$ cat src/rtl/uart_tx_fifo.sv
// uart_tx_fifo: UART transmitter with an integrated transmit FIFO.
// Runtime-selectable 5..8 data bits, 1 or 2 stop bits and a programmable
// baud divisor; queued words are sent back-to-back with no idle gap.
// Optional build macro UART_TX_PARITY_EN adds cfg_parity_i and a PARITY state.
module uart_tx_fifo #(
   parameter int FIFO_DEPTH = 8,
   parameter int DIV_W      = 16
) (
   input  logic                          clock,
   input  logic                          reset,
   input  logic                          cfg_en_i,
   input  logic [1:0]                    cfg_bits_i,
   input  logic                          cfg_stop_i,
   input  logic [DIV_W-1:0]              cfg_div_i,
`ifdef UART_TX_PARITY_EN
   input  logic [1:0]                    cfg_parity_i,
`endif
   input  logic [7:0]                    tx_data_i,
   input  logic                          tx_valid_i,
   output logic                          tx_ready_o,
   output logic                          tx_o,
   output logic                          busy_o,
   output logic [$clog2(FIFO_DEPTH):0]   fifo_level_o
);

   localparam int AW = $clog2(FIFO_DEPTH);
   localparam int LW = AW + 1;

`ifdef UART_TX_PARITY_EN
   typedef enum logic [2:0] {IDLE, START, DATA, PARITY, STOP} state_t;
`else
   typedef enum logic [1:0] {IDLE, START, DATA, STOP} state_t;
`endif

   // FIFO storage and bookkeeping
   logic [7:0]       mem [FIFO_DEPTH];
   logic [AW-1:0]    wr_ptr_reg, rd_ptr_reg;
   logic [LW-1:0]    level_reg, level_next;
   logic             out_en_reg;
   logic             full, empty, push, pop;

   // Frame engine state
   state_t           state_reg, state_next;
   logic             busy_reg, busy_next;
   logic             tx_reg, tx_next;
   logic [7:0]       shift_reg, shift_next;
   logic [2:0]       nbits_reg, nbits_next;     // data bits minus one
   logic             two_stop_reg, two_stop_next;
   logic [DIV_W-1:0] div_reg, div_next;
   logic [DIV_W-1:0] baud_reg, baud_next;
   logic [2:0]       bit_cnt_reg, bit_cnt_next;
   logic             stop_cnt_reg, stop_cnt_next;
   logic             bit_end, start_frame;
`ifdef UART_TX_PARITY_EN
   logic [1:0]       par_mode_reg, par_mode_next;
   logic             par_acc_reg, par_acc_next;
   logic             par_bit;
`endif

   assign full         = (level_reg == LW'(FIFO_DEPTH));
   assign empty        = (level_reg == '0);
   // Ready comes only from registered state and cfg_en_i, never from tx_valid_i;
   // a same-cycle pop does not open a slot because full is the pre-edge level.
   assign tx_ready_o   = out_en_reg && cfg_en_i && !full;
   assign push         = tx_valid_i && tx_ready_o;
   assign tx_o         = tx_reg;
   assign busy_o       = busy_reg;
   assign fifo_level_o = level_reg;
   assign bit_end      = (baud_reg == div_reg - 1'b1);

   // FIFO write port (storage carries no reset so it can map onto RAM)
   always_ff @(posedge clock) begin
      if (push) begin
         mem[wr_ptr_reg] <= tx_data_i;
      end
   end

   // FIFO level update from push/pop
   always_comb begin
      level_next = level_reg;
      case ({push, pop})
         2'b10:   level_next = level_reg + 1'b1;
         2'b01:   level_next = level_reg - 1'b1;
         default: level_next = level_reg;
      endcase
   end

   // FIFO pointers, level and the post-reset ready qualifier
   always_ff @(posedge clock or negedge reset) begin
      if (!reset) begin
         wr_ptr_reg <= '0;
         rd_ptr_reg <= '0;
         level_reg  <= '0;
         out_en_reg <= 1'b0;
      end else begin
         out_en_reg <= 1'b1;
         level_reg  <= level_next;
         if (push) wr_ptr_reg <= wr_ptr_reg + 1'b1;
         if (pop)  rd_ptr_reg <= rd_ptr_reg + 1'b1;
      end
   end

   // Next-state and datapath logic for the frame engine
   always_comb begin
      state_next    = state_reg;
      tx_next       = tx_reg;
      shift_next    = shift_reg;
      nbits_next    = nbits_reg;
      two_stop_next = two_stop_reg;
      div_next      = div_reg;
      bit_cnt_next  = bit_cnt_reg;
      stop_cnt_next = stop_cnt_reg;
      start_frame   = 1'b0;
      pop           = 1'b0;
      baud_next     = (state_reg == IDLE || bit_end) ? '0 : baud_reg + 1'b1;
`ifdef UART_TX_PARITY_EN
      par_mode_next = par_mode_reg;
      par_acc_next  = par_acc_reg;
      par_bit       = par_acc_reg ^ tx_reg;
`endif
      case (state_reg)
         IDLE: begin
            if (cfg_en_i && !empty) start_frame = 1'b1;
         end
         START: begin
            if (bit_end) begin
               state_next   = DATA;
               tx_next      = shift_reg[0];
               shift_next   = {1'b0, shift_reg[7:1]};
               bit_cnt_next = '0;
            end
         end
         DATA: begin
            if (bit_end) begin
`ifdef UART_TX_PARITY_EN
               par_acc_next = par_bit;
`endif
               if (bit_cnt_reg == nbits_reg) begin
                  state_next    = STOP;
                  tx_next       = 1'b1;
                  stop_cnt_next = 1'b0;
`ifdef UART_TX_PARITY_EN
                  if (par_mode_reg == 2'b01 || par_mode_reg == 2'b10) begin
                     state_next = PARITY;
                     tx_next    = (par_mode_reg == 2'b10) ? par_bit : ~par_bit;
                  end
`endif
               end else begin
                  bit_cnt_next = bit_cnt_reg + 1'b1;
                  tx_next      = shift_reg[0];
                  shift_next   = {1'b0, shift_reg[7:1]};
               end
            end
         end
`ifdef UART_TX_PARITY_EN
         PARITY: begin
            if (bit_end) begin
               state_next    = STOP;
               tx_next       = 1'b1;
               stop_cnt_next = 1'b0;
            end
         end
`endif
         STOP: begin
            if (bit_end) begin
               if (two_stop_reg && !stop_cnt_reg) begin
                  stop_cnt_next = 1'b1;
               end else if (cfg_en_i && !empty) begin
                  start_frame = 1'b1;
               end else begin
                  state_next = IDLE;
                  tx_next    = 1'b1;
               end
            end
         end
         default: begin
            state_next = IDLE;
            tx_next    = 1'b1;
         end
      endcase
      // Frame start: pop the head word and freeze the configuration for this frame
      if (start_frame) begin
         pop           = 1'b1;
         state_next    = START;
         tx_next       = 1'b0;
         shift_next    = mem[rd_ptr_reg];
         nbits_next    = {1'b1, cfg_bits_i};
         two_stop_next = cfg_stop_i;
         div_next      = (cfg_div_i == '0) ? DIV_W'(1) : cfg_div_i;
         baud_next     = '0;
`ifdef UART_TX_PARITY_EN
         par_mode_next = cfg_parity_i;
         par_acc_next  = 1'b0;
`endif
      end
      busy_next = (state_next != IDLE);
   end

   // Frame engine registers; reset abandons any frame in flight
   always_ff @(posedge clock or negedge reset) begin
      if (!reset) begin
         state_reg    <= IDLE;
         busy_reg     <= 1'b0;
         tx_reg       <= 1'b1;
         shift_reg    <= '0;
         nbits_reg    <= 3'd7;
         two_stop_reg <= 1'b0;
         div_reg      <= DIV_W'(1);
         baud_reg     <= '0;
         bit_cnt_reg  <= '0;
         stop_cnt_reg <= 1'b0;
`ifdef UART_TX_PARITY_EN
         par_mode_reg <= 2'b00;
         par_acc_reg  <= 1'b0;
`endif
      end else begin
         state_reg    <= state_next;
         busy_reg     <= busy_next;
         tx_reg       <= tx_next;
         shift_reg    <= shift_next;
         nbits_reg    <= nbits_next;
         two_stop_reg <= two_stop_next;
         div_reg      <= div_next;
         baud_reg     <= baud_next;
         bit_cnt_reg  <= bit_cnt_next;
         stop_cnt_reg <= stop_cnt_next;
`ifdef UART_TX_PARITY_EN
         par_mode_reg <= par_mode_next;
         par_acc_reg  <= par_acc_next;
`endif
      end
   end

endmodule
$ cat config.mk
export PLATFORM = asap7
export DESIGN_NAME = uart_tx_fifo
export DESIGN_NICKNAME = d
export VERILOG_FILES = /design/src/rtl/uart_tx_fifo.sv
export SDC_FILE = /design/constraint.sdc
export NUM_CORES = 1
export LEC_CHECK = 0
export BUFFER_PORTS_ARGS = -buffer_cell BUFx2_ASAP7_75t_R
export CORE_MARGIN = 1.2
export CORE_UTILIZATION = 40
export CORNER = BC
export CTS_CLUSTER_SIZE = 14
export DETAILED_ROUTE_END_ITERATION = 16
export PLACE_DENSITY = 0.7
export SLEW_MARGIN = 40
export SYNTH_ARGS = -nofsm -noshare
export SYNTH_HDL_FRONTEND = slang
export SYNTH_SLANG_ARGS = --single-unit
$ cat constraint.sdc
# times in ps, capacitances in fF
create_clock -name clock -period 290 [get_ports clock]
set_clock_uncertainty 5 [all_clocks]
set_input_delay 58 -clock clock [delete_from_list [all_inputs] [get_ports clock]]
set_output_delay 58 -clock clock [all_outputs]
set_load 3 [all_outputs]
==> flow_summary.yaml, run 1 <==
drt:
  firstDrtPassIters: 2
  drt_iter0_drc: 151
  wl_m4_um: 158
  wl_m3_um: 910
  vias: 6818
  routedWlPerCell_um: 1.912
  wl_m2_um: 821
  viasPerCell: 6.791
  wirelength_um: 1920
  drc_errors: 0
  antenna_left: 0
layout:
  final_common_cell: "NAND2x1"
  drive_gt1_share_pct: 38.88
  syn_to_final_growth_pct: 23.13
  largest_register_ffs: 64
  postLayoutCellArea_um2: 120.5
  fin_cells: 1004
  n_fill_cell: 1185
  antenna_cells: 0
  fin_nets: 909
  final_cell_mix: "NAND2x1 (122), OA21x2 (75), INVx1 (69)"
synth:
  ys_ff_latch: 126
  synth.avg_cell_area_um2: 0.1366
  synthArstFlopShare_pct: 49.21
  ys_seq_area_share_pct: 43.10
  synth-main-ff-cell: "DFFHQNx1"
  synthCells: 716
  netlist_area_um2: 97.83
  ys_types: 41
  yosys_warnings: 1
min_path:
  min_path_cells: 2
  min_path_type: "in2reg"
  holdPathEnd: "div_reg[2]"
  holdCritStartpoint: "cfg_div_i[2]"
run_status:
  violations: "negative setup slack"
  status: "complete, but fails checks"
timing:
  rsz0062_at_grt: "yes"
  final.period_utilization_pct: 107.4
  max-slew-margin-rel_pct: 54.55
  worst_slew_pin_slew_ps: 145.4
  period_needed_ps: 311.6
  fin_tns_setup_ps: -501.7
  max_freq_mhz: 3209
  worst_slack_ps: -21.59
  report.final.slew_viol_count: 0
  setup_viol: 50
  hold_viol_final: 0
setup_path:
  end_kind: "flip-flop"
  r2r-end: "fifo_level_o[2]"
  reg2reg_from: "div_reg[1]"
  path_class: "reg2reg"
  r2r_cells: 12
  required_ps: 332
  worstSetupStartpointType: "flip-flop"
  arrival_ps: 354
  timing.reg2reg.setup_slack_ps: -22
  cp_max_fo: 7
power_and_ir_drop:
  fin_total_pwr_uw: 2433
  leakage_uw: 0.08140
  ir_worst_vdd_mv: 7.261
  power_density_nw_per_um2: 20190
clock_tree:
  clkTransAtPathRegs_ps: 15
  numCtsBuffers: 17
  cts_tree: "done"
  h-tree-depth: 4
  clockRootBuffer: "BUFx4"
  insertion_delay_ps: 65
  clock_sinks: 126
  cts_buffer_depth: 2
die:
  io-pin-count: 38
  row_count: 57
  die_w_um: 18.04
  initial_utilization_pct: 40.87
  die-area_um2: 325.4
  core_area_um2: 239.3
  chipHeight_um: 18.04
place:
  port_buffers: 37
  dpl_cell_area_um2: 109.8
  dpl.cell_count: 953
  gp_congestion: 0.5394
  hpwl_um: 1302
run:
  maxCapViolCount: 0
grt:
  grt_usage_pct: 7.285
  grt_pass1_vias: 6104
  grt_pass1_wl_um: 3066
  grt-ovfl-total: 0
  grt_max_degree: 61
[per-layer routing]
| metal | GRT usage (%) | share of wire (%) | vias to the layer above |
|---|---|---|---|
| M7 | 0 | 0 | - |
| M6 | 0 | 0 | 0 |
| M5 | 1.442 | 1.5 | 0 |
| M4 | 2.269 | 8.2 | 31 |
| M3 | 13.65 | 47 | 332 |
| M2 | 18.40 | 43 | 3809 |
| M1 | - | - | 2646 |
[metrics by stage]
stage / hold WS (ps) / worst slack, ps / utilization (%)
4_1_cts: 2.780 / -16.06 / 49.69
6_report: 4.074 / -21.59 / 50.33
3_3_place_gp: 32.72 / -12.77 / 45.88
3_5_place_dp: 33.08 / -13.16 / 45.88
2_1_floorplan: 27.21 / -35.32 / -
5_1_grt: 1.340 / -27.89 / 50.33
[worst max-delay path by stage]
stage	from	end	slack [ps]	cells past startpoint
finish	div_reg[1]	fifo_level_o[2]	-22	12
floorplan	div_reg[0]	fifo_level_o[2]	-35	12
global placement	div_reg[3]	fifo_level_o[2]	-13	11
detailed placement	div_reg[3]	fifo_level_o[2]	-13	11
CTS	div_reg[7]	fifo_level_o[2]	-16	12
global route	div_reg[2]	fifo_level_o[2]	-28	12
[area by class of cell]
cell class              instances  area [µm²]  area share, %
clock inverters                12       3.324          2.760
multi-input cells             476       49.81          41.35
clock buffers                  20       4.476          3.716
tie cells                      63       2.756          2.288
repair buffers                124       11.59          9.622
well taps                     114       3.324          2.760
flip-flops and latches        126       42.17          35.00
inverters                      69       3.018          2.505
[cells in the mapped netlist, types with 2 or more instances]
| library cell | n | area [µm²] |
|---|---|---|
| DFFHQNx1 | 64 | 18.66 |
| OR5x1 | 4 | 0.4666 |
| OR2x4 | 4 | 0.4666 |
| INVx1 | 69 | 3.018 |
| AND5x1 | 3 | 0.3499 |
| BUFx2 | 36 | 2.624 |
| AND2x4 | 2 | 0.2916 |
| XNOR2x1 | 2 | 0.3499 |
| AOI21x1 | 6 | 0.6998 |
| OR4x1 | 3 | 0.3062 |
| AND3x1 | 46 | 4.024 |
| BUFx3 | 5 | 0.4374 |
| NOR2x1 | 14 | 1.225 |
| XOR2x2 | 6 | 0.9623 |
| AO21x1 | 26 | 2.274 |
| OR3x1 | 33 | 2.887 |
| NAND3x1 | 4 | 0.6415 |
| OA211x2 | 34 | 3.966 |
| OR3x2 | 3 | 0.3062 |
| NAND2x1 | 129 | 11.28 |
| AND4x1 | 9 | 0.9185 |
| AO211x2 | 2 | 0.4666 |
| OA21x2 | 75 | 7.655 |
| OAI21x1 | 12 | 1.400 |
| XNOR2x2 | 27 | 4.330 |
| AND2x2 | 5 | 0.4374 |
| DFFASRHQNx1 | 62 | 23.50 |
| BUFx6f | 2 | 0.2916 |
| OR2x2 | 14 | 1.225 |
| OA22x2 | 4 | 0.5832 |
[worst max-delay path, cell delays in order (launching register included)]
cell         delay [ps]
DFFASRHQNx1          49
BUFx3                19
AND3x1               19
XNOR2x2              25
OR3x1                24
AO211x2              19
OR5x1                32
BUFx3                16
BUFx6f               13
AND2x4               22
BUFx6f               16
OAI22x1              11
XNOR2x2              22
[kinds of logic (layout without fill, tap and decap cells)]
family	after synthesis	after routing	synth area share (%)
compound gates	162	162	18.02
simple gates	278	278	26.23
xor+xnor	35	35	5.768
buf+inv	113	225	6.632
fa+ha+maj	1	1	0.2086
other cells	1	63	0.04471
flops	126	126	43.10
[timing repair]
action,CTS,global route
setup buffers,12,5
pin swaps,20,10
gates cloned,0,2
endpoints found under the setup margin,49,55
hold buffers,0,0
resized for setup,4,18
[power breakdown]
| part | switching, µW | internal, µW | leakage (µW) |
|---|---|---|---|
| sequential | 140 | 879 | 0.0159 |
| clock | 355 | 483 | 0.00564 |
| combinational | 228 | 348 | 0.0598 |
(Power assumes the default switching activity.)
==> run 2: changes to the inputs <==
Settings changed: ABC_AREA set to 1, CORE_UTILIZATION 40 to 56, PLACE_DENSITY 0.7 to 0.89.
==> flow_summary.yaml, run 2 <==
run_status:
  status: "complete, but fails checks"
  violations: "negative setup slack"
place:
  port_buffers: 37
  place_ws_ps: -31.92
  dpl_cell_area_um2: 120.9
  hpwl_um: 1478
  gp_congestion: 0.5706
  dpl.cell_count: 1090
layout:
  postLayoutCellArea_um2: 129.0
  final_common_cell: "NOR2x1"
  drive_gt1_share_pct: 24.56
  antenna_cells: 0
  post-route-util_pct: 69.68
  syn_to_final_growth_pct: 21.57
  largest_register_ffs: 64
  register_area_um2: 42.17
  fin_nets: 1053
  multi_input_area_um2: 57.01
  fin_cells: 1134
  final_cell_mix: "NOR2x1 (140), AO21x1 (119), INVx1 (115)"
  n_fill_cell: 748
power_and_ir_drop:
  leakage_uw: 0.08640
  switching_power_uw: 364.5
  power_frac_comb_pct: 2.4
  pwr-share-seq_pct: 41.6
  p_int_uw: 986.7
  switching_share_pct: 26.97
  p_clk_share_pct: 56.0
  ir_worst_vdd_mv: 5.530
  power_density_nw_per_um2: 10470
synth:
  yosys_warnings: 1
  synthTopCellsByArea: "DFFASRHQNx1 (22%), DFFHQNx1 (18%), NOR2x1 (12%)"
  synth-main-ff-cell: "DFFHQNx1"
  ys_types: 33
  yosysTopAreaCell: "DFFASRHQNx1"
  netlist_area_um2: 106.1
  yosysMostFrequentCell: "NOR2x1"
  ys_seq_area_share_pct: 39.73
  synthArstFlopShare_pct: 49.21
  synthTopCellsByCount: "NOR2x1 (144), AO21x1 (119), INVx1 (115), NAND2x1 (82), DFFHQNx1 (64)"
  ys_ff_latch: 126
  synthCells: 827
  synthDominantCellAreaShare_pct: 22.15
  synth.avg_cell_area_um2: 0.1283
clock_tree:
  cts_tree: "done"
  clkTransAtPathRegs_ps: 12
  insertion_delay_ps: 64
  h-tree-depth: 4
  numCtsBuffers: 17
  clock_sinks: 126
  clockRootBuffer: "BUFx4"
  cts_buffer_depth: 2
  postCtsHoldBufs: 0
grt:
  grt_max_degree: 28
  grt_usage_pct: 10.31
  grt-ovfl-total: 0
  grt_pass1_vias: 7306
  grt_pass1_wl_um: 3512
setup_path:
  required_ps: 333
  path_class: "reg2reg"
  cp_max_fo: 22
  end_kind: "flip-flop"
  arrival_ps: 359
  worstSetupStartpointType: "flip-flop"
timing:
  worst_slew_pin_slew_ps: 108.6
  report.final.slew_viol_count: 0
  worst_slack_ps: -26.55
  max-slew-margin-rel_pct: 66.06
  fin_hold_ws_ps: 2.571
  hold_viol_final: 0
  max_freq_mhz: 3159
  setup_viol: 39
  period_needed_ps: 316.5
  final.period_utilization_pct: 109.2
  rsz0062_at_grt: "yes"
min_path:
  min_path_type: "in2async"
die:
  initial_utilization_pct: 57.32
  die_w_um: 16.17
  row_count: 50
  die-area_um2: 261.3
  io-pin-count: 38
  core_area_um2: 185.2
  chipHeight_um: 16.17
drt:
  drc_errors: 0
  routedWlPerCell_um: 1.898
  viasPerCell: 6.741
  wirelength_um: 2152
  antenna_left: 0
  firstDrtPassIters: 4
  vias: 7644
  drt_iter0_drc: 209
run:
  maxCapViolCount: 0
## run 2: cell types whose count changed in the layout (fill, tap and decap cells not counted), sizes merged, moves of 18 or more
cell / delta
OA211: -32
NAND2: -42
NOR2: +133
AO21: +93
XOR2: +18
OR3: -34
BUF: +22
INV: +52
OA21: -68
XNOR2: -24
NAND3: +20
## run 2: per-layer routing
layer  global-route usage (%)  wire length (µm)  vias to the layer above
M7                          0                 0                        -
M6                          0                 0                        0
M5                      2.786                62                        0
M4                      2.665               240                       61
M3                      22.11              1130                      487
M2                      22.49               720                     4106
M1                          -                 -                     2990
## run 2: power groups by stage
| stage | clock (µW) | combinational, µW | sequential [µW] |
|---|---|---|---|
| 3_5_place_dp | 0 | 31.8 | 579 |
| 5_1_grt | 782 | 35.1 | 561 |
| 2_1_floorplan | 0 | 8.92 | 579 |
| 6_report | 757 | 33.0 | 562 |
| 3_3_place_gp | 0 | 31.8 | 579 |
| 4_1_cts | 757 | 32.0 | 562 |
## run 2: worst paths after layout
path	start	endpoint	slack, ps	cells after the start
worst max-delay path	div_reg[1]	div_reg[13]	-27	15
worst min register to register	shift_reg[7]	shift_reg[7]	33	1
min in group clock	cfg_stop_i	two_stop_reg	4	2
worst min-delay path	reset	div_reg[2]	3	1
max in group asynchronous	reset	wr_ptr_reg[0]	205	2
worst max register to register	div_reg[1]	div_reg[13]	-27	15
## run 2: logic make-up (layout without fill, tap and decap cells)
kind of cell             Yosys count  after routing  share of synthesized area (%)
AND/OR/NAND/NOR                  325            325                          29.63
AO/OA/AOI/OAI                    196            196                          18.84
buffers and inverters            149            294                          7.185
flip-flops                       126            126                          39.73
XOR/XNOR                          29             29                          4.382
adder cells (fa/ha/maj)            1              1                         0.1923
other                              1             63                        0.04121
## run 2: final cells by class
cell class | instances | share of cell area, %
tap | 100 | 2.260
inverter | 115 | 3.899
tie | 63 | 2.136
timing repair buffer | 147 | 10.05
multi-input combinational | 551 | 44.19
clock buffer | 19 | 3.006
sequential | 126 | 32.68
clock inverter | 13 | 1.786
## run 2: stage by stage
stage	power (µW)	setup TNS (ps)
CTS	1351	-589.5
finish	1351	-757.7
global placement	610.6	-139.2
floorplan	587.8	-1354
detailed placement	610.7	-251.0
global route	1378	-1152
## run 2: what timing repair did
action	CTS	global route
endpoints found under the hold margin	0	0
cloned	0	0
pin swaps	17	14
resized for setup	9	5
endpoints found under the setup margin	39	53
setup buffers	9	4
## run 2: worst max-delay path: stages (launching register included)
cell,delay [ps]
DFFASRHQNx1,50
NAND2x2,20
BUFx4f,20
NOR3x1,12
XNOR2x2,22
INVx1,10
NOR2x1,11
NAND2x1,14
NOR3x1,18
AOI21x1,15
BUFx3,19
NOR2x2,14
BUFx3,22
BUFx12f,19
NOR2x1,9
AO21x1,12
==> run 3: changes to the inputs <==
Settings changed: CORE_UTILIZATION 56 to 35, PLACE_DENSITY 0.89 to 0.64.
Clock period 290 ps to 275 ps, I/O delays scaled along.
==> flow_summary.yaml, run 3 (synthesis gave the netlist of run 2 again) <==
run_status:
  status: "complete, but fails checks"
  violations: "negative setup slack"
clock_tree:
  insertion_delay_ps: 65
  cts_buffer_depth: 2
  cts_tree: "done"
  clock_sinks: 126
  h-tree-depth: 4
  clockRootBuffer: "BUFx4"
  numCtsBuffers: 17
  clkTransAtPathRegs_ps: 14
grt:
  grt_pass1_vias: 7077
  grt-ovfl-total: 0
  grt_pass1_wl_um: 3426
  grt_usage_pct: 6.802
  grt_max_degree: 22
place:
  port_buffers: 37
  hpwl_um: 1567
  place_ws_ps: -49.15
  gp_congestion: 0.5639
setup_path:
  arrival_ps: 360
  worstPathCellList: "NAND2x2, NOR2x2, NAND2x2, BUFx3, OAI21x1, AOI21x1, NOR2x1, NAND2x1, NOR2x1, AOI21x1, NOR3x1, FAx1, XOR2x2, INVx2, NOR2x1, NOR2x1, NAND2x1"
  reg2reg_from: "div_reg[0]"
  startpoint: "div_reg[0]"
  critPathSlowestCell: "DFFASRHQNx1"
  end_kind: "flip-flop"
  path_class: "reg2reg"
  cp_max_fo: 6
  cp_common_cell: "NOR2x1"
  required_ps: 317
  critPathMaxStageDelay_ps: 49
  worstSetupStartpointType: "flip-flop"
run:
  maxCapViolCount: 0
die:
  die-area_um2: 392.6
  core_area_um2: 294.9
  chipHeight_um: 19.81
  io-pin-count: 38
  initial_utilization_pct: 35.99
  die_w_um: 19.81
  row_count: 63
drt:
  drt_iter0_drc: 125
  wl_m2_um: 893
  wirelength_um: 2154
  wl_m3_um: 1071
  viasPerCell: 6.215
  routedWlPerCell_um: 1.777
  drc_errors: 0
  antenna_left: 0
  firstDrtPassIters: 4
  wl_m4_um: 131
  vias: 7532
timing:
  max_freq_mhz: 3145
  final.period_utilization_pct: 115.6
  fin_hold_ws_ps: 2.027
  hold_viol_final: 0
  report.final.slew_viol_count: 0
  period_needed_ps: 318.0
  setup_viol: 57
  max-slew-margin-rel_pct: 70.57
  rsz0062_at_grt: "yes"
  worst_slew_pin_slew_ps: 94.17
  worst_slack_ps: -42.96
layout:
  final_cell_mix: "NOR2x1 (130), BUFx3 (127), AO21x1 (119)"
  n_fill_cell: 1422
  syn_to_final_growth_pct: 29.41
  fin_nets: 1105
  antenna_cells: 0
  multi_input_area_um2: 58.07
  register_area_um2: 42.17
  largest_register_ffs: 64
  final_common_cell: "NOR2x1"
  drive_gt1_share_pct: 30.02
power_and_ir_drop:
  ir_worst_vdd_mv: 6.046
  power_density_nw_per_um2: 10430
  leakage_uw: 0.09465
min_path:
  holdCritStartpoint: "cfg_div_i[14]"
  min_path_type: "in2reg"
run 3: changes by cell type in the layout (fill, tap and decap cells not counted), moves of 3 or more:
cell / previous run / this run
BUFx3: 99 / 127
BUFx6f: 6 / 12
BUFx4f: 4 / 0
NAND2x2: 9 / 17
NAND2x1: 78 / 70
BUFx12f: 1 / 5
CKINVDCx8: 1 / 4
NOR2x2: 7 / 17
BUFx2: 38 / 55
NOR2x1: 140 / 130
INVx5: 5 / 2
run 3: per-stage QoR:
stage	area (µm²)	setup TNS (ps)	total power [µW]	util, %	instances
floorplan	109.2	-2079	619.8	-	889
global placement	123.6	-777.5	645.2	41.92	1137
detailed placement	123.6	-902.1	645.2	41.92	1137
CTS	135.5	-1313	1440	45.96	1202
global route	137.3	-2269	1465	46.58	1212
finish	137.3	-1522	1432	46.58	1212
run 3: what timing repair did:
action / CTS / global route
hold endpoints to repair: 27 / 1
cloned: 2 / 2
setup endpoints to repair: 52 / 58
gates resized for setup: 31 / 18
setup buffers: 15 / 8
pin swaps: 40 / 23
hold buffers: 17 / 1
run 3: final cells by class:
type                            count  area share [%]
Clock inverter                     15           2.962
Inverter                          115           3.684
Multi-Input combinational cell    551           42.28
Tie cell                           63           2.006
Timing Repair Buffer              199           13.24
Clock buffer                       17           2.452
Sequential cell                   126           30.70
Tap cell                          126           2.675
run 3: worst max-delay path, delay by kind of cell (launching register included):
kind	cells	cell delay, ps
simple gates	10	135
flops	1	49
compound gates	3	33
xor+xnor	1	32
buf+inv	2	23
fa+ha+maj	1	20
run 3: where the power goes:
part           internal, µW  switching, µW  total (µW)
logic                  13.8           26.8        40.7
registers               591         0.0774         591
clock network           402            398         800
total                  1010            425        1430
run 3: worst paths after layout:
path | cells past startpoint | to | slack (ps)
setup / recovery | 17 | fifo_level_o[2] | -43
hold / removal | 2 | div_reg[14] | 2
setup reg to reg | 17 | fifo_level_o[2] | -43
hold reg to reg | 1 | shift_reg[7] | 34
max in group asynchronous | 3 | out_en_reg | 189
min in group asynchronous | 2 | baud_reg[3] | 7
run 3: routing by layer:
metal / part of all wire [%] / GRT usage (%)
M6: 0.14 / 0
M7: 0 / 0
M3: 50 / 13.94
M2: 41 / 16.00
M4: 6.1 / 1.617
M5: 2.5 / 1.529
